--- src/rtl/beta_pkg.sv ---
// ============================================================================
//  Module      : beta_pkg
//  Description : Shared types and instruction-field constants for the beta
//                pipeline.
//  Revision    : 1.0  initial release
// ============================================================================
`default_nettype none

package beta_pkg;

    typedef enum logic [1:0] {
        WB_EMPTY = 2'd0,
        WB_FULL  = 2'd1,
        WB_WAIT  = 2'd2
    } wb_state_t;

    localparam int unsigned R31    = 31;
    localparam int unsigned RC_HI  = 25;
    localparam int unsigned RC_LO  = 21;
    localparam int unsigned OPC_HI = 31;
    localparam int unsigned OPC_LO = 26;
    localparam int unsigned RC_W   = RC_HI - RC_LO + 1;

endpackage

`default_nettype wire

--- src/rtl/wb_wait_timer.sv ---
// ============================================================================
//  Module      : wb_wait_timer
//  Description : Saturating load-wait counter; flags when LD_TIMEOUT reached.
//  Revision    : 1.0  initial release
// ============================================================================
`default_nettype none

module wb_wait_timer
    import beta_pkg::*;
#(
    parameter int unsigned LD_TIMEOUT = 15,
    parameter int unsigned CW         = $clog2(LD_TIMEOUT + 1)
) (
    input  logic clk,
    input  logic rst,
    input  logic i_clr,
    input  logic i_inc,
    output logic o_at_limit
);

    localparam logic [CW-1:0] c_limit = CW'(LD_TIMEOUT);

    logic [CW-1:0] count_q;
    logic [CW-1:0] count_d;

    assign o_at_limit = (count_q == c_limit);

    always_comb begin
        count_d = count_q;
        if (i_clr) begin
            count_d = '0;
        end else if (i_inc && !o_at_limit) begin
            count_d = count_q + CW'(1);
        end
    end

    always_ff @(posedge clk) begin
        if (rst) begin
            count_q <= '0;
        end else begin
            count_q <= count_d;
        end
    end

endmodule

`default_nettype wire

--- src/rtl/wb_stage.sv ---
// ============================================================================
//  Module      : wb_stage
//  Description : Write-back stage: holds one retiring instruction, waits on
//                load data with timeout, drives RF write, bypass and counters.
//  Revision    : 1.0  initial release
// ============================================================================
`default_nettype none

module wb_stage
    import beta_pkg::*;
#(
    parameter  int unsigned XLEN       = 32,
    parameter  int unsigned NREGS      = 32,
    parameter  int unsigned LD_TIMEOUT = 15,
    parameter  int unsigned CNT_W      = 32,
    localparam int unsigned AW         = $clog2(NREGS)
) (
    input  logic             clk,
    input  logic             rst,
    input  logic             in_valid,
    output logic             in_ready,
    input  logic             op_ld_or_ldr,
    input  logic             op_st,
    input  logic             rf_w_mux_jump,
    input  logic [XLEN-1:0]  pc,
    input  logic [XLEN-1:0]  ir,
    input  logic [XLEN-1:0]  y,
    input  logic [XLEN-1:0]  mem_rd,
    input  logic             mem_rd_valid,
    output logic [XLEN-1:0]  rf_w_data,
    output logic [AW-1:0]    rf_w_addr,
    output logic             rf_we,
    output logic             byp_valid,
    output logic             byp_pending,
    output logic [AW-1:0]    byp_addr,
    output logic [XLEN-1:0]  byp_data,
    output logic [CNT_W-1:0] retired,
    output logic             mem_err
);

    localparam logic [AW-1:0] c_zero_reg = AW'(NREGS - 1);

    wb_state_t        state_q,   state_d;
    logic [CNT_W-1:0] retired_q, retired_d;
    logic             mem_err_q, mem_err_d;
    logic [XLEN-1:0]  pc_q, pc_d, ir_q, ir_d, y_q, y_d;
    logic             ld_q, ld_d, st_q, st_d, jmp_q, jmp_d;

    logic             w_held;
    logic             w_capture;
    logic             w_timeout;
    logic             w_at_limit;
    logic             w_complete;
    logic             w_wait_inc;
    logic             w_not_zero;
    logic [RC_W-1:0]  w_rc;
    logic             w_unused_ir;

    assign w_held     = (state_q != WB_EMPTY);
    assign w_timeout  = (state_q == WB_WAIT) && w_at_limit;
    assign w_complete = w_held && (!ld_q || mem_rd_valid || w_timeout);
    assign in_ready   = !rst && ((state_q == WB_EMPTY) || w_complete);
    assign w_capture  = in_valid && in_ready;
    assign w_wait_inc = w_held && ld_q && !w_complete;

    // Only the rc field of the held instruction word is consumed here.
    assign w_rc        = ir_q[RC_HI:RC_LO];
    assign w_unused_ir = ^{ir_q[XLEN-1:RC_HI+1], ir_q[RC_LO-1:0]};

    assign rf_w_addr  = AW'(w_rc);
    assign byp_addr   = rf_w_addr;
    assign w_not_zero = (rf_w_addr != c_zero_reg);

    // Load data outranks a jump flag; jump outranks the ALU result.
    assign rf_w_data = ld_q ? mem_rd : (jmp_q ? pc_q : y_q);
    assign byp_data  = rf_w_data;

    assign rf_we       = !rst && w_complete && !st_q && !w_timeout && w_not_zero;
    assign byp_valid   = !rst && w_held && !st_q && w_not_zero && (!ld_q || mem_rd_valid);
    assign byp_pending = !rst && w_held && ld_q && !mem_rd_valid && w_not_zero;
    assign retired     = retired_q;
    assign mem_err     = mem_err_q;

    wb_wait_timer #(
        .LD_TIMEOUT (LD_TIMEOUT)
    ) u_wait_timer (
        .clk        (clk),
        .rst        (rst),
        .i_clr      (w_capture),
        .i_inc      (w_wait_inc),
        .o_at_limit (w_at_limit)
    );

    always_comb begin
        state_d   = state_q;
        retired_d = retired_q + CNT_W'(w_complete);
        mem_err_d = mem_err_q || w_timeout;
        pc_d      = pc_q;
        ir_d      = ir_q;
        y_d       = y_q;
        ld_d      = ld_q;
        st_d      = st_q;
        jmp_d     = jmp_q;
        if (w_capture) begin
            state_d = WB_FULL;
            pc_d    = pc;
            ir_d    = ir;
            y_d     = y;
            ld_d    = op_ld_or_ldr;
            st_d    = op_st;
            jmp_d   = rf_w_mux_jump;
        end else if (w_complete) begin
            state_d = WB_EMPTY;
        end else if (w_held && ld_q) begin
            state_d = WB_WAIT;
        end
    end

    always_ff @(posedge clk) begin
        if (rst) begin
            state_q   <= WB_EMPTY;
            retired_q <= '0;
            mem_err_q <= 1'b0;
        end else begin
            state_q   <= state_d;
            retired_q <= retired_d;
            mem_err_q <= mem_err_d;
        end
    end

    always_ff @(posedge clk) begin
        pc_q  <= pc_d;
        ir_q  <= ir_d;
        y_q   <= y_d;
        ld_q  <= ld_d;
        st_q  <= st_d;
        jmp_q <= jmp_d;
    end

endmodule

`default_nettype wire
--- config.mk ---
export PLATFORM = ihp-sg13g2
export DESIGN_NAME = wb_stage
export DESIGN_NICKNAME = d
export VERILOG_FILES = /design/src/rtl/beta_pkg.sv /design/src/rtl/wb_wait_timer.sv /design/src/rtl/wb_stage.sv
export SDC_FILE = /design/constraint.sdc
export NUM_CORES = 1
export LEC_CHECK = 0
export BUFFER_PORTS_ARGS = -buffer_cell sg13g2_buf_2
export CAP_MARGIN = 0
export CELL_PAD_IN_SITES_DETAIL_PLACEMENT = 1
export CELL_PAD_IN_SITES_GLOBAL_PLACEMENT = 1
export CORE_ASPECT_RATIO = 1.4
export CORE_MARGIN = 25
export CORE_UTILIZATION = 42
export DETAILED_ROUTE_END_ITERATION = 10
export GPL_TIMING_DRIVEN = 0
export PLACE_DENSITY_LB_ADDON = 0.1
export SYNTH_ARGS = -nofsm -noshare
export SYNTH_HDL_FRONTEND = slang
export SYNTH_SLANG_ARGS = --single-unit
--- constraint.sdc ---
create_clock -name clk -period 2.02 [get_ports clk]
set_input_delay 0.505 -clock clk [delete_from_list [all_inputs] [get_ports clk]]
set_output_delay 0.505 -clock clk [all_outputs]
set_load 0.01 [all_outputs]
==> results of run 1 <==
-- kinds of logic (layout without fill, tap and decap cells) --
kind of cell | Yosys count | in the layout
flops | 111 | 111
other cells | 1 | 111
buf+inv | 83 | 348
mux | 74 | 74
compound gates | 103 | 103
simple gates | 183 | 183
xor+xnor | 14 | 14
-- worst max-delay path, cell delays in order (launching register included) --
cell      delay (ns)
dfrbpq_1        0.18
buf_1           0.09
buf_2           0.13
buf_1           0.12
buf_4           0.13
a21oi_1         0.10
o21ai_1         0.14
buf_1           0.10
buf_2           0.09
-- synthesized netlist by cell type, types with 7 or more instances --
master,n
or3_1,7
buf_8,9
and2_1,8
nand4_1,9
buf_1,58
xnor2_1,10
buf_4,8
nand3b_1,9
dfrbpq_1,111
a21oi_1,50
nand2_1,45
nor3_1,7
nand3_1,13
inv_1,8
o21ai_1,49
nor2_1,21
mux2_1,74
nor2b_1,40
-- flip-flops by register name, indices dropped and copies added (netlist names) --
signal	flops
jmp_q	1
retired	32
u_wait_timer.count_q	4
state_q	2
ld_q	1
ir_q	5
y_q	32
st_q	1
mem_err	1
pc_q	32
-- report_power, final --
group	switching, mW	total (mW)	internal [mW]
Clock	0.619	1.81	1.19
Combinational	0.543	1.11	0.565
Sequential	0.0899	3.33	3.24
Total	1.25	6.25	4.99
-- repair_timing --
item,CTS,global route
pin swaps,0,1
endpoints found under the setup margin,53,38
gates resized for setup,12,13
setup buffers,0,1
-- worst min-delay path by stage --
stage | startpoint | to
5_1_grt | mem_err$_SDFF_PP0_ | mem_err$_SDFF_PP0_
3_5_place_dp | mem_err$_SDFF_PP0_ | mem_err$_SDFF_PP0_
3_3_place_gp | mem_err$_SDFF_PP0_ | mem_err$_SDFF_PP0_
2_1_floorplan | u_wait_timer.count_q[1]$_SDFFE_PP0P_ | u_wait_timer.count_q[1]$_SDFFE_PP0P_
4_1_cts | mem_err$_SDFF_PP0_ | mem_err$_SDFF_PP0_
6_report | mem_err$_SDFF_PP0_ | mem_err$_SDFF_PP0_
-- final cells by class --
type / instances / area (um^2)
Buffer: 74 / 751.2
Timing Repair Buffer: 248 / 2255
Clock inverter: 1 / 5.443
Multi-Input combinational cell: 374 / 4213
Sequential cell: 111 / 5438
Inverter: 8 / 43.55
Fill cell: 1619 / 9776
Clock buffer: 17 / 749.3
Tie cell: 111 / 805.6
-- per-layer routing --
| layer | up-vias | part of all wire (%) | global-route usage, % |
|---|---|---|---|
| Metal5 | - | 0.010 | 0 |
| Metal4 | 2 | 1.6 | 0 |
| Metal3 | 84 | 39 | 12.44 |
| Metal2 | 2313 | 59 | 24.75 |
| Metal1 | 2659 | - | - |
-- cell usage in the layout, fill, tap and decap left out, drive strengths merged --
cell type	Yosys	final
nand2	46	46
a21o	3	3
buf	75	339
inv	8	9
tiehi	1	111
nor3	9	9
or3	8	8
and4	4	4
nor4	5	5
nor2	22	22
or2	2	2
xnor2	10	10
nor2b	40	40
nand3b	9	9
a22oi	1	1
and3	1	1
nand3	13	13
and2	8	8
mux2	74	74
o21ai	49	49
a21oi	50	50
nand4	9	9
or4	5	5
xor2	4	4
nand2b	2	2
dfrbpq	111	111
-- stage by stage --
stage | TNS [ns] | instance area [um^2] | util, % | std cells | hold WS [ns]
6_report | 0 | 14260 | 59.33 | 944 | 0.2921
5_1_grt | -0.001280 | 14260 | 59.33 | 944 | 0.3225
4_1_cts | 0 | 14210 | 59.11 | 943 | 0.2985
3_5_place_dp | -1.674 | 13430 | 55.86 | 925 | 0.2905
3_3_place_gp | 0 | 13220 | 54.99 | 896 | 0.2783
2_1_floorplan | 0 | 11250 | - | 679 | 0.2868
==> qor.yml, run 1 <==
placement:
  hpwl_um: 24580
  numPortBuffers: 217
  place_ws_ns: -0.07038
  place_congestion: 0.5811
sta:
  hold_viol: 0
  drv_fanout: 1
  period_share_pct: 93.49
  period_minus_slack_ns: 1.889
  clock-skew-final_ns: 0.003136
  slew_violations: 0
  setup_viol: 0
  worst_slew_pin_slew_ns: 0.3792
  timing.final.ws_setup_ns: 0.1315
  max_freq_ghz: 0.5295
  slew_headroom_pct: 84.88
worst_setup_path:
  crit_type: "flop to primary output"
  crit_path_end: "rf_w_data[7]"
  worstPathMaxFanout: 8
  reg2reg_to: "y_q[30]$_DFFE_PP_"
  r2r_setup_slack_ns: 0.18
  critPathCaptureType: "primary output"
  worstPathRequired_ns: 1.51
  startpoint: "jmp_q$_DFFE_PP_"
  r2r-start: "u_wait_timer.count_q[0]$_SDFFE_PP0P_"
  worstPathArrival_ns: 1.38
  crit_path_start_kind: "flop"
  reg2reg_depth: 9
synthesis:
  synth_top_area_share_pct: 52.03
  synth-main-ff-cell: "dfrbpq_1"
  synthTopCellsByArea: "dfrbpq_1, mux2_1, a21oi_1"
  synth_mux_area_share_pct: 12.85
  netlist_instances: 569
  syn_area_per_cell_um2: 18.37
  synth_comb_area_leader: "simple AND/OR/NAND/NOR gates"
  synth_compound_area_share_pct: 9.062
  netlist_area_um2: 10450
  synth-simple-area-share_pct: 16.46
  synth_area_leader_cell: "dfrbpq_1"
  ys_seq_area_share_pct: 52.03
  yosysWarnings: 1
  synth-xor-area-share_pct: 1.944
  synth_cell_types: 36
  synth-seq-cells: 111
run_status:
  outcome: "complete, but fails checks"
  violations: "fanout limit"
grt:
  grt-ovfl-total: 0
  grt_max_degree: 17
  grt_first_pass_wirelength_um: 42330
  grt.total_usage_pct: 8.928
  grt_pass1_vias: 5444
  grt_antenna_before_repair: 0
clock_tree:
  insertion_delay_ns: 0.30
  cts_tree: "built"
  clkTransAtPathRegs_ns: 0.03
  clock-root-buffer: "buf_8"
  cts_buffer_depth: 2
  htreeDepth: 4
  clock_sinks: 111
  numCtsBuffers: 17
  hold_buffers: 0
finish:
  area_delta_synth_final_pct: 36.46
  fin_nets: 1080
  drive_above_1_share_pct: 29.45
  antenna_cells: 0
floorplanning:
  rows: 48
  core_area_um2: 24040
  dieArea_um2: 43380
  io_pins: 246
  die_h_um: 236.6
  taps: 0
  fp.dieW_um: 183.3
  initial_utilization_pct: 43.48
routing:
  drt-initial-drc-count: 275
  drc: 0
  wl_per_cell_um: 30.60
  wl_metal2_um: 17060
  dr.pass1.iters: 4
  vias: 5058
  routed-wl-metal4_um: 467
  viasPerCell: 5.358
  wl_metal3_um: 11350
  routed_wl_um: 28880
  drt.antenna.violating_nets: 0
hold_path:
  hp-class: "flop to flop"
  hold_depth: 2
power:
  ir_drop_uv: 5300
  fin_total_pwr_mw: 6.247
  power_density_nw_per_um2: 438.0
  leakagePower_nw: 608.1
run:
  maxCapViolCount: 0
Note: power is estimated with default switching activity, not from simulation.
==> inputs of run 2 (changes only) <==
--- a/config.mk
+++ b/config.mk
@@ -17,4 +17,5 @@
 export PLACE_DENSITY_LB_ADDON = 0.1
 export SYNTH_ARGS = -nofsm -noshare
 export SYNTH_HDL_FRONTEND = slang
+export SYNTH_HIERARCHICAL = 1
 export SYNTH_SLANG_ARGS = --single-unit
==> run 2 against run 1 <==
The flow still finishes with violations (fanout limit). Largest cell class unchanged. Sequential cell count is the same. Wire length shrank 4.1%. Worst hold slack gained 0.021 ns. Cell area down 1.3%. Critical path type unchanged. Clock skew rose by 0.0046 ns. Critical endpoint is now rf_w_data[23]. Die area shrank 1.2%. Sequential power barely moved. Core utilization shrank 0.32 points. Via count fell by 4.6%. Non-clock buffer count fell by 6.
==> qor.yml, run 2 <==
placement:
  dp_cells: 913  # -1.3%
  hpwl_um: 23480  # -4.5%
  place_congestion: 0.5953  # +2.4%
  place_ws_ns: -0.1802  # -0.1098 ns
  dpl_cell_area_um2: 13250  # -1.3%
  numPortBuffers: 218  # +0.46%
hold_path:
  hp-class: "flop to flop"
  hold_depth: 2  # unchanged
  hp-start: "mem_err$_SDFF_PP0_"
clock_tree:
  insertion_delay_ns: 0.30  # about the same
  htreeDepth: 4  # unchanged
  clock_sinks: 111  # unchanged
  cts_buffer_depth: 2  # unchanged
  clock-root-buffer: "buf_8"
  clkTransAtPathRegs_ns: 0.03  # about the same
  numCtsBuffers: 17  # unchanged
  hold_buffers: 0  # unchanged
  cts_tree: "built"
worst_setup_path:
  reg2reg_depth: 10  # +1
  crit_path_start_kind: "flop"
  crit_type: "flop to primary output"
  worstPathMaxFanout: 8  # unchanged
  worstPathArrival_ns: 1.38  # about the same
  critPathCaptureType: "primary output"
  r2r-start: "u_wait_timer/count_q[0]$_SDFFE_PP0P_"
  startpoint: "jmp_q$_DFFE_PP_"
  worstPathRequired_ns: 1.51  # about the same
grt:
  grt_first_pass_wirelength_um: 40870  # -3.4%
  grt.total_usage_pct: 8.660  # -0.27 points
  grt-ovfl-total: 0  # unchanged
  grt_pass1_vias: 5460  # +0.29%
  grt_antenna_before_repair: 0  # unchanged
  grt_max_degree: 17  # unchanged
floorplanning:
  initial_utilization_pct: 43.10  # -0.37 points
  die_h_um: 235.2  # -0.63%
  core_area_um2: 23860  # -0.72%
  fp.dieW_um: 182.3  # -0.58%
  io_pins: 246  # unchanged
  rows: 48  # unchanged
  taps: 0  # unchanged
  dieArea_um2: 42860  # -1.2%
synthesis:
  synth-main-ff-cell: "dfrbpq_1"
  netlist_area_um2: 10290  # -1.6%
  yosysMostFrequentCell: "dfrbpq_1"
  synth-seq-cells: 111  # unchanged
  synth_common_cells: "dfrbpq_1, mux2_1, buf_1"
  synth_cell_types: 31  # -14%
  netlist_instances: 559  # -1.8%
  syn_area_per_cell_um2: 18.40  # +0.18%
  synthTopCellsByArea: "dfrbpq_1, mux2_1, buf_1"
  synth_area_leader_cell: "dfrbpq_1"
  yosysWarnings: 4  # +3
  ys_seq_area_share_pct: 52.87  # +0.84 points
  synth_top_area_share_pct: 52.87  # +0.84 points
sta:
  period_minus_slack_ns: 1.882  # -0.006333 ns
  drv_fanout: 1  # unchanged
  fin_tns_setup_ns: 0  # unchanged
  timing.final.ws_setup_ns: 0.1378  # +0.006333 ns
  hold-worst-slack_ns: 0.3136  # +0.02148 ns
  slew_headroom_pct: 85.32  # +0.44 points
  setup_viol: 0  # unchanged
  slew_violations: 0  # unchanged
  grt_setup_unrepaired: "no"
  max_freq_ghz: 0.5313  # +0.34%
  clock-skew-final_ns: 0.007725  # +0.004589 ns
  hold_viol: 0  # unchanged
  worst_slew_pin_slew_ns: 0.3680  # -0.01115 ns
  period_share_pct: 93.18  # -0.31 points
power:
  power.share.combinational_pct: 17.4  # -0.3 points
  fin_total_pwr_mw: 6.227  # -0.32%
  seq_power_share_pct: 53.6  # +0.2 points
  ir_drop_uv: 8008  # +51%
  internal_power_mw: 4.988  # -0.12%
  p_sw_mw: 1.238  # -1.1%
  power_density_nw_per_um2: 442.2  # +0.95%
  switching_share_pct: 19.89  # -0.16 points
  pwr-share-clk_pct: 29.0  # about the same
  leakagePower_nw: 615.2  # +1.2%
finish:
  stdcell_area_um2: 14080  # -1.3%
  final_common_cell: "buf_2"
  layout_common_cells: "buf_2, tiehi, dfrbpq_1"
  stdcell_count: 930  # -1.5%
  fin_nets: 1066  # -1.3%
  drive_above_1_share_pct: 29.25  # -0.20 points
  area_delta_synth_final_pct: 36.90
  antenna_cells: 0  # unchanged
  fin_util_pct: 59.01  # -0.32 points
run:
  maxCapViolCount: 0  # unchanged
routing:
  viasPerCell: 5.188  # -3.2%
  drc: 0  # unchanged
  routed_wl_um: 27710  # -4.1%
  drt.antenna.violating_nets: 0  # unchanged
  drt-initial-drc-count: 224  # -19%
  wl_per_cell_um: 29.80  # -2.6%
  dr.pass1.iters: 4  # unchanged
  vias: 4825  # -4.6%
run_status:
  violations: "fanout limit"
  outcome: "complete, but fails checks"
==> run 2: critical path: stages (launching register included) <==
cell	delay (ns)
dfrbpq_1	0.18
buf_1	0.13
buf_8	0.11
buf_1	0.13
buf_8	0.12
a21oi_1	0.09
o21ai_1	0.14
buf_1	0.10
buf_2	0.08
==> run 2: final cells by class <==
type / instances / area (um^2)
fill: 1596 / 9781
sequential: 111 / 5440
multi-input combinational: 365 / 4111
timing repair buffer: 246 / 2263
tie: 111 / 805.6
clock buffer: 17 / 749.3
buffer: 70 / 658.6
inverter: 9 / 48.99
clock inverter: 1 / 5.443
==> run 2: power by group through the flow <==
stage / combinational, mW / clock (mW) / sequential [mW]
floorplan: 0.585 / 0 / 3.32
global placement: 1.01 / 0 / 3.35
detailed placement: 1.07 / 0 / 3.36
CTS: 1.09 / 1.83 / 3.33
global route: 1.19 / 1.91 / 3.36
finish: 1.08 / 1.80 / 3.34
==> run 2: per-layer routing <==
| layer | wire length [um] | global-route usage [%] | vias to the layer above | share of wire (%) |
|---|---|---|---|---|
| Metal1 | - | - | 2593 | - |
| Metal2 | 15510 | 22.41 | 2193 | 56 |
| Metal3 | 11910 | 13.28 | 39 | 43 |
| Metal4 | 286 | 0 | 0 | 1.0 |
| Metal5 | 0 | 0 | - | 0 |
==> run 2: worst paths after layout <==
kind	to	slack (ns)
setup / recovery	rf_w_data[23]	0.14
hold / removal	mem_err$_SDFF_PP0_	0.31
setup reg to reg	pc_q[3]$_DFFE_PP_	0.17
hold reg to reg	mem_err$_SDFF_PP0_	0.31
==> run 2: logic make-up (layout without fill, tap and decap cells) <==
family                    after synthesis  count (layout)  synth area share [%]
AOI/OAI and AO/OA                      87              87                 7.832
xor gates and xnor gates               18              18                 2.540
buffers and inverters                  81             343                 7.021
DFF                                   111             111                 52.87
muxes                                  80              80                 14.11
other                                   2             111                0.1411
and+or+nand+nor                       180             180                 15.49
==> run 2: timing repair <==
item	CTS	global route
cloned	0	0
endpoints found under the setup margin	100	98
endpoints found under the hold margin	0	0
setup buffers	0	1
gates resized for setup	10	16
pin swaps	0	2
==> inputs of run 3 (changes only) <==
--- a/config.mk
+++ b/config.mk
@@ -15,6 +15,7 @@
 export DETAILED_ROUTE_END_ITERATION = 10
 export GPL_TIMING_DRIVEN = 0
 export PLACE_DENSITY_LB_ADDON = 0.1
+export RECOVER_POWER = 25
 export SYNTH_ARGS = -nofsm -noshare
 export SYNTH_HDL_FRONTEND = slang
 export SYNTH_HIERARCHICAL = 1
==> run 3 against run 2 <==
The flow still finishes with violations (fanout limit). Wire length down 0.35%. Critical path depth is the same. Combinational power hardly changed. Non-clock buffer count unchanged. Worst hold slack worse by 0.0015 ns. Cell area down 0.70%. Sequential cell count stayed put. Register-to-register slack hardly changed.
==> qor.yml, run 3 (synthesized netlist as in run 2, its figures left out) <==
routing:
  vias: 4830  # +0.10%
  routed_wl_um: 27610  # -0.35%
  wl_per_cell_um: 29.69  # -0.35%
  viasPerCell: 5.194  # +0.10%
  dr.pass1.iters: 4  # unchanged
  routed-wl-metal4_um: 129  # -55%
  wl_metal3_um: 11860  # -0.48%
  drt-initial-drc-count: 231  # +3.1%
  drt.antenna.violating_nets: 0  # unchanged
  drc: 0  # unchanged
  wl_metal2_um: 15630  # +0.75%
power:
  ir_drop_uv: 7975  # -0.41%
  power_density_nw_per_um2: 444.1  # +0.42%
  fin_total_pwr_mw: 6.210  # -0.28%
  leakagePower_nw: 616.7  # +0.25%
grt:
  grt_first_pass_wirelength_um: 40870  # unchanged
  grt.total_usage_pct: 8.660  # unchanged
  grt_max_degree: 17  # unchanged
  grt_pass1_vias: 5460  # unchanged
  grt-ovfl-total: 0  # unchanged
  grt_antenna_before_repair: 0  # unchanged
sta:
  fin_tns_setup_ns: 0  # unchanged
  timing.final.ws_setup_ns: 0.1385  # +0.0006900 ns
  slew_violations: 0  # unchanged
  hold-worst-slack_ns: 0.3121  # -0.001488 ns
  grt_setup_unrepaired: "no"
  period_minus_slack_ns: 1.881  # -0.0006900 ns
  setup_viol: 0  # unchanged
  clock-skew-final_ns: 0.007496  # -0.0002295 ns
  period_share_pct: 93.14  # about the same
  drv_fanout: 1  # unchanged
  hold_viol: 0  # unchanged
  worst_slew_pin_slew_ns: 0.3645  # -0.003540 ns
  slew_headroom_pct: 85.46  # +0.14 points
  max_freq_ghz: 0.5315  # about the same
finish:
  fill_cells: 1609  # +0.81%
  stdcell_area_um2: 13980  # -0.70%
  area_delta_synth_final_pct: 35.95
  antenna_cells: 0  # unchanged
  fin_util_pct: 58.60  # -0.41 points
  fin_nets: 1066  # unchanged
  drive_above_1_share_pct: 24.30  # -4.9 points
  final_common_cell: "buf_2"
  layout_common_cells: "buf_2, buf_1, tiehi"
  stdcell_count: 930  # unchanged
worst_setup_path:
  reg2reg_depth: 8  # -2
  worstPathRequired_ns: 1.51  # about the same
  critPathCaptureType: "primary output"
  reg2reg_to: "retired[29]$_SDFF_PP0_"
  worstPathArrival_ns: 1.38  # about the same
  crit_path_start_kind: "flop"
  r2r_setup_slack_ns: 0.18  # about the same
  worstPathMaxFanout: 8  # unchanged
  crit_type: "flop to primary output"
  r2r-start: "u_wait_timer/count_q[0]$_SDFFE_PP0P_"
clock_tree:
  cts_buffer_depth: 2  # unchanged
  clkTransAtPathRegs_ns: 0.03  # about the same
  numCtsBuffers: 17  # unchanged
  htreeDepth: 4  # unchanged
  hold_buffers: 0  # unchanged
  cts_tree: "built"
  clock_sinks: 111  # unchanged
  insertion_delay_ns: 0.30  # about the same
  clock-root-buffer: "buf_8"
floorplanning:
  io_pins: 246  # unchanged
  core_area_um2: 23860  # unchanged
  dieArea_um2: 42860  # unchanged
  taps: 0  # unchanged
  die_h_um: 235.2  # unchanged
  initial_utilization_pct: 43.10  # unchanged
  fp.dieW_um: 182.3  # unchanged
  rows: 48  # unchanged
placement:
  numPortBuffers: 218  # unchanged
  dp_cells: 913  # unchanged
  hpwl_um: 23480  # unchanged
  dpl_cell_area_um2: 13250  # unchanged
  place_congestion: 0.5953  # unchanged
  place_ws_ns: -0.1802  # unchanged
hold_path:
  hp-class: "flop to flop"
  hold_depth: 2  # unchanged
  hp-start: "mem_err$_SDFF_PP0_"
  hold_end: "mem_err$_SDFF_PP0_"
run:
  maxCapViolCount: 0  # unchanged
run_status:
  outcome: "complete, but fails checks"
  violations: "fanout limit"
[run 3: worst max-delay path, stage by stage (launching register included)]
cell and delay (ns):
dfrbpq_1 0.18, buf_1 0.13, buf_8 0.11, buf_1 0.13
buf_8 0.12, a21oi_1 0.09, o21ai_1 0.14, buf_1 0.10
buf_2 0.08
[run 3: timing repair]
item                       4_1_cts  5_1_grt
gates resized for setup         10       16
setup endpoints to repair      100       98
setup buffers                    0        1
pin swaps                        0        2
gates cloned                     0        0
[run 3: report_power, final]
group	switching (mW)	internal [mW]
Combinational	0.526	0.548
Clock	0.610	1.19
Sequential	0.0936	3.24
Total	1.23	4.98
[run 3: metal layers]
metal / GRT usage, % / share of wire, % / vias up
Metal1: - / - / 2595
Metal2: 22.41 / 57 / 2205
Metal3: 13.28 / 43 / 30
Metal4: 0 / 0.47 / 0
Metal5: 0 / 0 / -
[run 3: final cells by class]
class	count	area, um^2	share of cell area, %
Timing Repair Buffer	246	2183	15.61
Multi-Input combinational cell	365	4111	29.40
Buffer	70	640.5	4.580
Inverter	9	48.99	0.3503
Clock inverter	1	5.443	0.03893
Tie cell	111	805.6	5.761
Sequential cell	111	5440	38.90
Clock buffer	17	749.3	5.359
[run 3: how the worst max path moves through the flow]
stage               startpoint           endpoint  slack (ns)  cells past startpoint
3_3_place_gp               rst              rf_we        0.24                      7
4_1_cts         ld_q$_DFFE_PP_       rf_w_data[9]       0.002                      8
5_1_grt        jmp_q$_DFFE_PP_      rf_w_data[23]       0.006                      9
2_1_floorplan              rst              rf_we        0.43                      5
3_5_place_dp      mem_rd_valid  pc_q[6]$_DFFE_PP_       -0.18                     10
6_report       jmp_q$_DFFE_PP_      rf_w_data[23]        0.14                      8
